[config.mk]
export PLATFORM = asap7
export DESIGN_NAME = uart_tx_ctrl_flat
export DESIGN_NICKNAME = d
export VERILOG_FILES = /design/src/rtl/uart_tx_ctrl_pkg.sv /design/src/rtl/uart_tx_ctrl_if.sv /design/src/rtl/uart_tx_ctrl_baud_tick.sv /design/src/rtl/uart_tx_ctrl.sv /design/src/flat_wrapper.sv
export SDC_FILE = /design/constraint.sdc
export NUM_CORES = 1
export LEC_CHECK = 0
export ABC_CLOCK_PERIOD_IN_PS = 425
export BUFFER_PORTS_ARGS = -buffer_cell BUFx2_ASAP7_75t_R
export CORE_MARGIN = 0.5
export CORE_UTILIZATION = 50
export CORNER = BC
export CTS_BUF_LIST = BUFx8_ASAP7_75t_R
export CTS_CLUSTER_DIAMETER = 20
export DETAILED_ROUTE_END_ITERATION = 10
export PLACE_DENSITY = 0.79
export SYNTH_ARGS = -nofsm -noshare
export SYNTH_HDL_FRONTEND = slang
export SYNTH_SLANG_ARGS = --single-unit
[constraint.sdc]
# times in ps, capacitances in fF
create_clock -name aclk -period 425 [get_ports aclk]
set_input_delay 42.5 -clock aclk [delete_from_list [all_inputs] [get_ports aclk]]
set_output_delay 42.5 -clock aclk [all_outputs]
set_load 0.5 [all_outputs]
[src/rtl/uart_tx_ctrl_pkg.sv]
// Shared UART definitions: line-rate defaults, baud divider derivation and TX state encoding.
package uart_pkg;

  localparam int DEF_CLK_FREQ_HZ = 50_000_000;
  localparam int DEF_BAUD_RATE   = 115200;

  // Integer truncation is intentional: the bit period rounds down to whole clocks.
  function automatic int baud_div(input int clk_hz, input int baud);
    return clk_hz / baud;
  endfunction

  localparam int DEF_BAUD_DIV = baud_div(DEF_CLK_FREQ_HZ, DEF_BAUD_RATE);

  typedef enum logic [2:0] {
    TX_IDLE   = 3'd0,
    TX_START  = 3'd1,
    TX_DATA   = 3'd2,
    TX_PARITY = 3'd3,
    TX_STOP   = 3'd4
  } tx_state_t;

endpackage

[src/rtl/uart_tx_ctrl_if.sv]
// Byte handshake between the TX FIFO (master) and the UART transmit controller (slave).
interface uart_tx_ctrl_if;

  logic [7:0] tx_fifo_data;
  logic       tx_fifo_valid;
  logic       tx_fifo_ready;

  modport master (
    output tx_fifo_data,
    output tx_fifo_valid,
    input  tx_fifo_ready
  );

  modport slave (
    input  tx_fifo_data,
    input  tx_fifo_valid,
    output tx_fifo_ready
  );

endinterface

[src/rtl/uart_tx_ctrl_baud_tick.sv]
// Bit-period counter with synchronous clear; tick marks the last clock of each bit.
// Shared between the TX and RX paths.
module uart_baud_tick #(
  parameter int BAUD_DIV = 434
) (
  input  logic aclk,
  input  logic aresetn,
  input  logic clr,
  output logic tick
);

  localparam int             CW   = (BAUD_DIV > 1) ? $clog2(BAUD_DIV) : 1;
  localparam logic [CW-1:0]  LAST = CW'(BAUD_DIV - 1);

  logic [CW-1:0] cnt_q;
  logic [CW-1:0] cnt_d;

  assign tick = (cnt_q == LAST);

  always_comb begin
    cnt_d = cnt_q + 1'b1;
    if (clr || tick) begin
      cnt_d = '0;
    end
  end

  always_ff @(posedge aclk or negedge aresetn) begin
    if (!aresetn) begin
      cnt_q <= '0;
    end else begin
      cnt_q <= cnt_d;
    end
  end

endmodule

[src/rtl/uart_tx_ctrl.sv]
// UART transmitter: pops bytes from the TX FIFO and serializes 8N1 frames,
// or 8E1 frames when UART_TX_PARITY_EN is defined.
module uart_tx_ctrl
  import uart_pkg::*;
#(
  parameter int CLK_FREQ_HZ = DEF_CLK_FREQ_HZ,
  parameter int BAUD_RATE   = DEF_BAUD_RATE
) (
  input  logic           aclk,
  input  logic           aresetn,
  uart_tx_ctrl_if.slave  fifo_if,
  output logic           tx_serial,
  output logic           tx_busy
);

  localparam int BAUD_DIV = baud_div(CLK_FREQ_HZ, BAUD_RATE);

  tx_state_t  state_q, state_d;
  logic [7:0] shift_q, shift_d;
  logic [2:0] bit_idx_q, bit_idx_d;
  logic       serial_q, serial_d;
  logic       tick;
  logic       baud_clr;
  logic       idle;
`ifdef UART_TX_PARITY_EN
  logic       parity_q, parity_d;
`endif

  assign idle                  = (state_q == TX_IDLE);
  assign fifo_if.tx_fifo_ready = idle;
  assign tx_busy               = !idle;
  assign tx_serial             = serial_q;
  // Holding the counter clear through idle also gives the required clear on the handshake edge.
  assign baud_clr              = idle;

  uart_baud_tick #(
    .BAUD_DIV (BAUD_DIV)
  ) u_baud_tick (
    .aclk    (aclk),
    .aresetn (aresetn),
    .clr     (baud_clr),
    .tick    (tick)
  );

  always_comb begin
    state_d   = state_q;
    shift_d   = shift_q;
    bit_idx_d = bit_idx_q;
    serial_d  = serial_q;
`ifdef UART_TX_PARITY_EN
    parity_d  = parity_q;
`endif
    case (state_q)
      TX_IDLE: begin
        serial_d = 1'b1;
        if (fifo_if.tx_fifo_valid) begin
          shift_d  = fifo_if.tx_fifo_data;
`ifdef UART_TX_PARITY_EN
          parity_d = ^fifo_if.tx_fifo_data;
`endif
          serial_d = 1'b0;
          state_d  = TX_START;
        end
      end
      TX_START: begin
        if (tick) begin
          bit_idx_d = 3'd0;
          serial_d  = shift_q[0];
          state_d   = TX_DATA;
        end
      end
      TX_DATA: begin
        if (tick) begin
          if (bit_idx_q != 3'd7) begin
            bit_idx_d = bit_idx_q + 3'd1;
            serial_d  = shift_q[bit_idx_d];
          end else begin
`ifdef UART_TX_PARITY_EN
            serial_d = parity_q;
            state_d  = TX_PARITY;
`else
            serial_d = 1'b1;
            state_d  = TX_STOP;
`endif
          end
        end
      end
`ifdef UART_TX_PARITY_EN
      TX_PARITY: begin
        if (tick) begin
          serial_d = 1'b1;
          state_d  = TX_STOP;
        end
      end
`endif
      TX_STOP: begin
        if (tick) begin
          serial_d = 1'b1;
          state_d  = TX_IDLE;
        end
      end
      default: begin
        serial_d = 1'b1;
        state_d  = TX_IDLE;
      end
    endcase
  end

  always_ff @(posedge aclk or negedge aresetn) begin
    if (!aresetn) begin
      state_q   <= TX_IDLE;
      shift_q   <= '0;
      bit_idx_q <= '0;
      serial_q  <= 1'b1;
`ifdef UART_TX_PARITY_EN
      parity_q  <= 1'b0;
`endif
    end else begin
      state_q   <= state_d;
      shift_q   <= shift_d;
      bit_idx_q <= bit_idx_d;
      serial_q  <= serial_d;
`ifdef UART_TX_PARITY_EN
      parity_q  <= parity_d;
`endif
    end
  end

endmodule

[src/flat_wrapper.sv]
// flat-port wrapper written by rule: the top's interface ports become plain ports
module uart_tx_ctrl_flat import uart_pkg::*;
#(
  parameter int CLK_FREQ_HZ = DEF_CLK_FREQ_HZ,
  parameter int BAUD_RATE   = DEF_BAUD_RATE
)
  (aclk, aresetn, tx_serial, tx_busy, fifo_if_tx_fifo_data, fifo_if_tx_fifo_valid, fifo_if_tx_fifo_ready);
  uart_tx_ctrl_if fifo_if_i ();
  input  logic aclk;
  input  logic aresetn;
  output logic tx_serial;
  output logic tx_busy;
  input wire logic [$bits(fifo_if_i.tx_fifo_data)-1:0] fifo_if_tx_fifo_data;
  input wire logic [$bits(fifo_if_i.tx_fifo_valid)-1:0] fifo_if_tx_fifo_valid;
  output wire logic [$bits(fifo_if_i.tx_fifo_ready)-1:0] fifo_if_tx_fifo_ready;
  assign fifo_if_i.tx_fifo_data = fifo_if_tx_fifo_data;
  assign fifo_if_i.tx_fifo_valid = fifo_if_tx_fifo_valid;
  assign fifo_if_tx_fifo_ready = fifo_if_i.tx_fifo_ready;
  uart_tx_ctrl #(.CLK_FREQ_HZ(CLK_FREQ_HZ), .BAUD_RATE(BAUD_RATE)) u_core (.aclk(aclk), .aresetn(aresetn), .fifo_if(fifo_if_i), .tx_serial(tx_serial), .tx_busy(tx_busy));
endmodule
==> results.py, run 1 <==
metrics = {
    "status": {
        "status": "complete, no violations",
    },
    "final_layout": {
        "areaGrowthSynthToFinish_pct": 17.9,
        "design_area_um2": 22.3,
        "final_layout_size_suffix_gt1_frac": 0.252,
        "n_antenna_cell": 0,
        "fin_util": 0.616,
        "fin_nets": 176,
    },
    "place": {
        "place_hpwl_um": 206,
        "postPlaceCellArea_um2": 21.8,
        "port_buffers": 13,
        "dp_slack_ps": 236,
        "gp_congestion": 0.484,
    },
    "timing": {
        "max_freq_mhz": 4850,
        "skew_ps": 1.76,
        "grt_setup_unrepaired": "false",
        "min_period_ps": 206,
        "hold_violations": 0,
        "setup_viol": 0,
        "tightest_slew_ps": 78.4,
        "finalCritPeriodShare": 0.485,
        "finalMaxSlewViolations": 0,
        "setup_slack_ps": 219,
        "slew_headroom": 0.755,
        "final.setup.tns_ps": 0,
    },
    "synthesis": {
        "synth.most_common_cell": "DFFASRHQNx1",
        "syn_inst": 128,
        "yosysSeqAreaShare": 0.481,
        "synth.area.top_cells": "DFFASRHQNx1, AO21x1, AND2x2",
        "ys_ff_latch": 24,
        "yosysWarnings": 1,
        "netlist-cell-type-count": 31,
        "synthTopCellsByCount": "DFFASRHQNx1, AO21x1, INVx1",
        "synthArstFlopShare": 1.00,
        "netlist_area_um2": 18.9,
        "syn_avg_cell_area_um2": 0.148,
        "synth_top_area_share": 0.481,
        "yosysTopAreaCell": "DFFASRHQNx1",
        "ys.flop_type": "DFFASRHQNx1",
    },
    "clock_tree": {
        "cts_root_buffer": "BUFx8",
        "cts_resized": 0,
        "clock-sinks": 24,
        "hold_buffers": 0,
        "clkSlewWorstSetupHoldPaths_ps": 12,
        "tritoncts": "built",
        "insertion_delay_ps": 35,
        "htreeDepth": 1,
        "clk_path_buf_depth": 2,
        "cts_buffers": 3,
        "postCtsSetupBuffers": 0,
    },
    "setup_path": {
        "startpoint_type": "register",
        "crit_path_end_kind": "primary output",
        "startpoint": "u_core.state_q[2]",
        "slowest_stage": "DFFASRHQNx1",
        "slowest_delay_ps": 55,
        "r2r_cells": 5,
        "worstPathArrival_ps": 164,
        "critical_path_required_ps": 383,
        "cpLargestDelayFamily": "flip-flops",
        "crit_chain": "AND3x1, INVx1, BUFx2",
        "r2r_start": "u_core.u_baud_tick.cnt_q[0]",
        "timing_worst_setup_path_type": "reg2out",
        "timing.rr.end": "u_core.u_baud_tick.cnt_q[8]",
        "r2r_slack_ps": 230,
        "critPathMaxFanout": 7,
        "cp_num_buf_inv": 2,
    },
    "power": {
        "irDropWorstVdd_mv": 4.03,
        "p_leak_uw": 0.0103,
        "powerDensity_nw_per_um2": 15200,
    },
    "grt": {
        "grt_util_m2": 0.178,
        "grt_max_degree": 25,
        "busiest_layer": "M2",
        "grt.overflow.total": 0,
        "grt_pass1_wl_um": 471,
        "grt_usage": 0.0747,
        "use_m3": 0.146,
        "gr-usage-m4": 0.0167,
        "grt_pass1_vias": 1123,
    },
    "drt": {
        "routedWlPerCell_um": 1.34,
        "vias_per_cell": 6.01,
        "drc": 0,
        "dr.pass1.iters": 3,
        "dr_total_vias": 1244,
        "ant_nets": 0,
        "drt_iter0_drc": 38,
        "wl_um": 278,
    },
    "floorplan": {
        "dieArea_um2": 51.2,
        "ios": 14,
        "initial_utilization": 0.522,
        "die_h_um": 7.15,
        "std_cell_rows": 22,
        "die_x_um": 7.15,
        "core_area_um2": 36.2,
    },
    "run": {
        "cap_violations": 0,
    },
    "hold_path": {
        "hold_class": "in2async",
    },
}
registers in the layout (all words and copies together), names as in the netlist:
register                  flops
u_core.u_baud_tick.cnt_q      9
u_core.shift_q                8
u_core.bit_idx_q              3
u_core.state_q                3
u_core.tx_serial              1
final cells by class:
type | instances | area (um2)
well taps | 44 | 1.28
multi-input cells | 86 | 8.79
tie cells | 24 | 1.05
inverters | 13 | 0.627
fillers | 192 | 13.9
clock buffers | 3 | 0.525
repair buffers | 13 | 0.948
flip-flops and latches | 24 | 9.10
stage by stage:
step	hold slack, ps	total power, uW	cells
after floorplan	16.7	268	151
after global placement	49.0	281	204
after global routing	20.0	351	207
after CTS	19.9	340	207
final	18.6	339	207
after detailed placement	49.2	283	204
worst register-to-register path: stages, from the launching register on:
cell and delay (ps):
DFFASRHQNx1 55, OR4x2 44, OR4x1 35, OR2x2 23, XNOR2x1 10, AND2x4 15
logic make-up after synthesis:
logic type                 share of synthesized area
other                                        0.00231
DFF                                            0.481
buffers and inverters                         0.0524
AOI/OAI and AO/OA                              0.167
adders and majority gates                    0.00693
xor gates and xnor gates                      0.0262
and+or+nand+nor                                0.264
cells in the final DEF (no fill, tap or decap), types with 4 or more instances in the layout:
cell type | Yosys | routed
DFFASRHQNx1 | 24 | 24
BUFx2 | 1 | 13
TIEHIx1 | 1 | 24
AO21x1 | 17 | 17
OR3x1 | 4 | 4
NAND2x1 | 8 | 8
AND4x1 | 4 | 4
INVx1 | 12 | 12
AND3x1 | 9 | 9
NOR2x1 | 9 | 9
AND2x2 | 9 | 9
worst max path at each step:
stage | slack, ps | cells past startpoint | end
5_1_grt | 216 | 3 | tx_busy
6_report | 219 | 3 | tx_busy
2_1_floorplan | 241 | 5 | u_core.u_baud_tick.cnt_q[8]
4_1_cts | 220 | 3 | tx_busy
3_5_place_dp | 236 | 5 | u_core.u_baud_tick.cnt_q[8]
3_3_place_gp | 239 | 5 | u_core.u_baud_tick.cnt_q[8]
report_power, final:
part           leakage [uW]  switching [uW]  internal, uW
combinational       0.00726            70.9          78.7
clock              0.000457            24.5          32.1
sequential          0.00260            26.4           107
routing by layer:
layer | share of wire | vias up | routed length (um)
M7 | 0 | - | 0
M6 | 0 | 0 | 0
M5 | 0.025 | 0 | 7
M4 | 0.072 | 13 | 20
M3 | 0.49 | 69 | 136
M2 | 0.41 | 680 | 114
M1 | - | 482 | -
Power figures use the tool's default switching activity.
==> run 2, diff against run 1 <==
--- a/config.mk
+++ b/config.mk
@@ -5,7 +5,8 @@
 export SDC_FILE = /design/constraint.sdc
 export NUM_CORES = 1
 export LEC_CHECK = 0
-export ABC_CLOCK_PERIOD_IN_PS = 425
+export ABC_AREA = 1
+export ABC_CLOCK_PERIOD_IN_PS = 200
 export BUFFER_PORTS_ARGS = -buffer_cell BUFx2_ASAP7_75t_R
 export CORE_MARGIN = 0.5
 export CORE_UTILIZATION = 50
@@ -13,7 +14,7 @@
 export CTS_BUF_LIST = BUFx8_ASAP7_75t_R
 export CTS_CLUSTER_DIAMETER = 20
 export DETAILED_ROUTE_END_ITERATION = 10
-export PLACE_DENSITY = 0.79
+export PLACE_DENSITY = 0.78
 export SYNTH_ARGS = -nofsm -noshare
 export SYNTH_HDL_FRONTEND = slang
 export SYNTH_SLANG_ARGS = --single-unit
==> constraint.sdc (replaced) <==
# times in ps, capacitances in fF
create_clock -name aclk -period 200 [get_ports aclk]
set_input_delay 20 -clock aclk [delete_from_list [all_inputs] [get_ports aclk]]
set_output_delay 20 -clock aclk [all_outputs]
set_load 0.5 [all_outputs]
==> run 2 against run 1 <==
  * Critical endpoint is now u_core.state_q[1]
  * Hold slack worse by 12 ps
  * Sequential share of layout area is 6.1 points lower
  * Clock skew is 0.32 ps lower
  * Critical path type is now reg2reg
  * Wire length is 27% higher
  * Largest power group unchanged
  * Utilization is 0.36 points higher
  * Synthesized cell count is 20% higher
==> results.py, run 2 <==
metrics = {
    "clock_tree": {
        "htreeDepth": 1,
        "clkSlewWorstSetupHoldPaths_ps": 13,
        "tritoncts": "built",
        "cts_buffers": 3,
        "cts_root_buffer": "BUFx8",
        "insertion_delay_ps": 35,
        "clk_path_buf_depth": 2,
        "postCtsSetupBuffers": 0,
        "clock-sinks": 24,
    },
    "synthesis": {
        "synth.most_common_cell": "NOR2x1",
        "syn_avg_cell_area_um2": 0.142,
        "synthTopCellsByCount": "NOR2x1, DFFASRHQNx1, NAND2x1",
        "netlist-cell-type-count": 24,
        "synth.area.top_cells": "DFFASRHQNx1, NOR2x1, NAND2x1",
        "yosysWarnings": 1,
        "netlist_area_um2": 21.8,
        "yosysTopAreaCell": "DFFASRHQNx1",
        "syn_inst": 153,
        "synth_top_area_share": 0.418,
        "ys.flop_type": "DFFASRHQNx1",
        "yosysSeqAreaShare": 0.418,
        "synthArstFlopShare": 1.00,
        "ys_ff_latch": 24,
    },
    "final_layout": {
        "top_register": "u_core.u_baud_tick.cnt_q",
        "final_layout_size_suffix_gt1_frac": 0.219,
        "largest_reg_flops": 9,
        "areaGrowthSynthToFinish_pct": 20.4,
        "fin_cells": 249,
        "final_common_cell": "NOR2x1",
        "n_antenna_cell": 0,
        "final_cell_mix": "NOR2x1, DFFASRHQNx1, TIEHIx1",
        "top_regs": "u_core.u_baud_tick.cnt_q: 9 flops, u_core.shift_q: 8 flops",
        "fin_nets": 213,
    },
    "status": {
        "status": "complete, no violations",
    },
    "setup_path": {
        "timing_worst_setup_path_type": "reg2reg",
        "timing.rr.end": "u_core.state_q[1]",
        "startpoint_type": "register",
        "crit_path_end_kind": "register",
        "cp.depth": 7,
        "slowest_stage": "DFFASRHQNx1",
        "critical_path_required_ps": 221,
        "cpLargestDelayFamily": "simple AND/OR/NAND/NOR gates",
        "critical_path.most_common_cell": "NAND2x1",
        "r2r_start": "u_core.state_q[2]",
        "slowest_delay_ps": 54,
        "cp_num_buf_inv": 1,
        "crit_chain": "NAND2x2, NOR2x1, INVx1, NAND3x1, AOI21x1, NAND2x1, NAND2x1",
        "r2r_slack_ps": 20,
        "critPathMaxFanout": 4,
        "r2r_cells": 7,
        "worstPathArrival_ps": 201,
    },
    "drt": {
        "dr.pass1.iters": 2,
        "routedWlPerCell_um": 1.42,
        "ant_nets": 0,
        "wl_um": 353,
        "wirelength_m2_um": 128,
        "drt_iter0_drc": 33,
        "vias_per_cell": 5.61,
        "m3_length_um": 194,
        "drc": 0,
        "dr_wl_m4_um": 24,
        "dr_total_vias": 1398,
    },
    "power": {
        "powerDensity_nw_per_um2": 31500,
        "irDropWorstVdd_mv": 6.89,
        "p_leak_uw": 0.0119,
        "finalPower_uw": 826,
    },
    "hold_path": {
        "hold_class": "in2async",
    },
    "grt": {
        "grt_max_degree": 25,
        "grt.overflow.total": 0,
        "grt_pass1_vias": 1382,
        "grt_usage": 0.0843,
        "grt_pass1_wl_um": 609,
    },
    "place": {
        "port_buffers": 13,
        "dp_slack_ps": 21.8,
        "gp_congestion": 0.494,
        "place_inst": 236,
        "place_hpwl_um": 274,
    },
    "timing": {
        "min_period_ps": 180,
        "finalCritPeriodShare": 0.902,
        "setup_slack_ps": 19.7,
        "finalMaxSlewViolations": 0,
        "max_freq_mhz": 5550,
        "grt_setup_unrepaired": "false",
        "holdWs_ps": 6.60,
        "setup_viol": 0,
        "slew_headroom": 0.739,
        "hold_violations": 0,
        "tightest_slew_ps": 83.7,
        "final.setup.tns_ps": 0,
        "skew_ps": 1.44,
    },
    "run": {
        "cap_violations": 0,
    },
    "floorplan": {
        "die_h_um": 7.60,
        "die_x_um": 7.60,
        "core_area_um2": 42.3,
        "ios": 14,
        "dieArea_um2": 57.8,
        "initial_utilization": 0.514,
        "std_cell_rows": 24,
    },
}
[run 2: cell types whose count changed after synthesis, moves of 4 or more]
cell / before / now
AND2x2: 9 / 1
AND4x1: 4 / 0
AO21x1: 17 / 12
AOI21x1: 3 / 7
INVx1: 12 / 17
NAND2x1: 8 / 20
NAND2x2: 0 / 4
NAND3x1: 1 / 5
NOR2x1: 9 / 26
NOR3x1: 0 / 7
OR3x1: 4 / 0
[run 2: worst reg2reg max path: stages, from the launching register on]
cell	delay, ps
DFFASRHQNx1	54
NAND2x2	21
NOR2x1	24
INVx1	21
NAND3x1	14
AOI21x1	15
NAND2x1	9
NAND2x1	8
[run 2: metal layers]
layer,GRT usage,vias up,part of all wire
M7,0,-,0
M6,0,0,0
M5,0.0229,0,0.017
M4,0.0145,10,0.068
M3,0.182,65,0.55
M2,0.189,767,0.36
M1,-,556,-
[run 2: cell type report]
class / instances / area [um2]
tie cells: 24 / 1.05
well taps: 48 / 1.40
fillers: 230 / 16.1
flip-flops and latches: 24 / 9.10
inverters: 21 / 1.08
repair buffers: 24 / 1.78
multi-input cells: 104 / 11.1
clock buffers: 4 / 0.700
[run 2: logic make-up (layout without fill, tap and decap cells)]
group / count (synthesis) / in the layout / share of synthesized area
XOR/XNOR: 3 / 3 / 0.0221
buffers and inverters: 24 / 49 / 0.0696
flip-flops: 24 / 24 / 0.418
AND/OR/NAND/NOR: 74 / 74 / 0.357
AO/OA/AOI/OAI: 27 / 27 / 0.131
other: 1 / 24 / 0.00201
[run 2: through the flow]
stage	area (um2)	utilization
2_1_floorplan	22.8	-
3_3_place_gp	24.9	0.587
3_5_place_dp	24.9	0.587
4_1_cts	26.2	0.619
5_1_grt	26.2	0.619
6_report	26.2	0.619
[run 2: worst max-delay path by stage]
stage	start	slack, ps	to
CTS	u_core.state_q[0]	20	u_core.state_q[2]
finish	u_core.state_q[2]	20	u_core.state_q[1]
detailed placement	u_core.state_q[0]	22	u_core.state_q[2]
global route	u_core.state_q[2]	14	u_core.state_q[2]
floorplan	u_core.state_q[0]	33	u_core.state_q[2]
global placement	u_core.state_q[2]	29	u_core.state_q[2]
[run 2: repair_timing]
| action | 4_1_cts | 5_1_grt |
|---|---|---|
| hold buffers | 9 | 0 |
| gates resized for setup | 0 | 0 |
| hold endpoints to repair | 31 | 0 |
[run 2: where the power goes]
group	internal, uW	total (uW)	switching (uW)
Clock	90.6	149	58.5
Sequential	226	287	61.2
Combinational	156	389	234
==> run 3, diff against run 2 <==
--- a/config.mk
+++ b/config.mk
@@ -14,7 +14,8 @@
 export CTS_BUF_LIST = BUFx8_ASAP7_75t_R
 export CTS_CLUSTER_DIAMETER = 20
 export DETAILED_ROUTE_END_ITERATION = 10
-export PLACE_DENSITY = 0.78
+export GPL_TIMING_DRIVEN = 0
+export PLACE_DENSITY = 0.79
 export SYNTH_ARGS = -nofsm -noshare
 export SYNTH_HDL_FRONTEND = slang
 export SYNTH_SLANG_ARGS = --single-unit
==> run 3 against run 2 <==
  * Total power shrank 2.7%
  * Cell count did not move
  * Sequential power about the same
  * Hold slack better by 0.97 ps
  * Clock-buffer cell count fell by 1
  * Largest cell class unchanged
  * Largest power group unchanged
  * Highest routed layer unchanged
==> results.py, run 3 (synthesis results as in run 2) <==
metrics = {
    "status": {
        "status": "complete, no violations",
    },
    "grt": {
        "grt.overflow.total": 0,
        "grt_usage": 0.0780,
        "grt_pass1_vias": 1388,
        "grt_pass1_wl_um": 571,
        "grt_max_degree": 25,
    },
    "clock_tree": {
        "cts_root_buffer": "BUFx8",
        "postCtsSetupBuffers": 0,
        "clkSlewWorstSetupHoldPaths_ps": 15,
        "clk_path_buf_depth": 2,
        "tritoncts": "built",
        "hold_buffers": 9,
        "cts_buffers": 3,
        "htreeDepth": 1,
        "insertion_delay_ps": 35,
        "clock-sinks": 24,
        "cts_resized": 0,
    },
    "power": {
        "pwr-share-clk": 0.151,
        "power.share.combinational": 0.491,
        "switching_share": 0.432,
        "irDropWorstVdd_mv": 6.98,
        "power.internal_uw": 456,
        "powerDensity_nw_per_um2": 30500,
        "seqPwrFrac": 0.358,
        "power_switching_uw": 347,
        "p_leak_uw": 0.0122,
    },
    "timing": {
        "min_period_ps": 184,
        "skew_ps": 2.50,
        "final.setup.tns_ps": 0,
        "finalCritPeriodShare": 0.918,
        "finalMaxSlewViolations": 0,
        "hold_violations": 0,
        "setup_viol": 0,
        "slew_headroom": 0.753,
        "grt_setup_unrepaired": "false",
        "max_freq_mhz": 5450,
        "tightest_slew_ps": 79.0,
    },
    "place": {
        "port_buffers": 13,
        "gp_congestion": 0.513,
        "place_hpwl_um": 254,
        "postPlaceCellArea_um2": 25.1,
    },
    "final_layout": {
        "top_register": "u_core.u_baud_tick.cnt_q",
        "design_area_um2": 26.3,
        "final_cell_mix": "NOR2x1, DFFASRHQNx1, TIEHIx1",
        "final_common_cell": "NOR2x1",
        "final_layout_size_suffix_gt1_frac": 0.219,
        "areaGrowthSynthToFinish_pct": 20.8,
        "largest_reg_flops": 9,
        "n_antenna_cell": 0,
        "fin_nets": 214,
        "top_regs": "u_core.u_baud_tick.cnt_q: 9 flops, u_core.shift_q: 8 flops",
        "nFillCells": 213,
    },
    "setup_path": {
        "timing.rr.end": "u_core.state_q[1]",
        "critical_path.most_common_cell": "NAND2x1",
        "cp_num_buf_inv": 1,
        "r2r_start": "u_core.state_q[0]",
        "slowest_stage": "DFFASRHQNx1",
        "timing_worst_setup_path_type": "reg2reg",
        "cp.depth": 7,
        "crit_chain": "NAND2x2, NOR2x1, INVx1, NAND3x1, AOI21x1, NAND2x1, NAND2x1",
        "crit_path_end_kind": "register",
        "startpoint_type": "register",
        "cpLargestDelayFamily": "simple AND/OR/NAND/NOR gates",
        "worstPathArrival_ps": 204,
        "slowest_delay_ps": 57,
        "startpoint": "u_core.state_q[0]",
        "endpoint": "u_core.state_q[1]",
        "critPathMaxFanout": 4,
        "r2r_slack_ps": 16,
        "r2r_cells": 7,
        "critical_path_required_ps": 221,
    },
    "drt": {
        "drt_iter0_drc": 14,
        "wl_um": 326,
        "drc": 0,
        "routedWlPerCell_um": 1.31,
        "vias_per_cell": 5.68,
        "dr.pass1.iters": 2,
        "ant_nets": 0,
        "dr_total_vias": 1415,
    },
    "floorplan": {
        "die_h_um": 7.60,
        "core_area_um2": 42.3,
        "die_x_um": 7.60,
        "initial_utilization": 0.514,
        "ios": 14,
        "dieArea_um2": 57.8,
        "std_cell_rows": 24,
    },
    "hold_path": {
        "hold_class": "in2async",
    },
    "run": {
        "cap_violations": 0,
    },
}
==> run 3: changes by cell type in the layout (fill, tap and decap cells not counted) <==
cell / delta
BUFx6f: +3
BUFx3: -2
BUFx8: -1
==> run 3: area by class of cell <==
| class | count | area [um2] | area share |
|---|---|---|---|
| buffer | 3 | 0.437 | 0.0166 |
| tap | 48 | 1.40 | 0.0532 |
| sequential | 24 | 9.10 | 0.346 |
| inverter | 21 | 1.08 | 0.0410 |
| multi-input combinational | 104 | 11.1 | 0.423 |
| timing repair buffer | 22 | 1.60 | 0.0609 |
| tie | 24 | 1.05 | 0.0399 |
| clock buffer | 3 | 0.525 | 0.0199 |
==> run 3: metrics by stage <==
stage	utilization	hold slack, ps	total power, uW	instances	worst slack [ps]
3_5_place_dp	0.594	33.6	681	237	22.2
5_1_grt	0.622	9.02	831	249	13.2
6_report	0.622	7.57	803	249	16.4
2_1_floorplan	-	-5.79	625	176	33.2
3_3_place_gp	0.594	33.2	673	237	25.3
4_1_cts	0.622	8.39	807	249	19.1
==> run 3: routing by layer <==
metal  part of all wire  track usage  vias to the layer above  routed length (um)
M1                    -            -                      557                   -
M2                 0.39        0.181                      783                 127
M3                 0.52        0.162                       65                 169
M4                0.071       0.0189                       10                  23
M5                0.015       0.0160                        0                   5
M6                    0            0                        0                   0
M7                    0            0                        -                   0
==> run 3: power by group through the flow <==
stage | logic [uW] | registers (uW) | clock network [uW]
after floorplan | 340 | 285 | 0
after global placement | 384 | 289 | 0
final | 394 | 287 | 121
after CTS | 396 | 288 | 124
after detailed placement | 390 | 291 | 0
after global routing | 412 | 291 | 128
==> run 3: how the worst min path moves through the flow <==
stage                                 start                   to  slack [ps]  cells past startpoint
floorplan                           aresetn     u_core.tx_serial          -6                      0
global placement                    aresetn  u_core.bit_idx_q[1]          33                      1
detailed placement                  aresetn  u_core.bit_idx_q[1]          34                      1
CTS                                 aresetn  u_core.bit_idx_q[1]           8                      2
global route        fifo_if_tx_fifo_data[4]    u_core.shift_q[4]           9                      3
finish                              aresetn  u_core.bit_idx_q[0]           8                      2
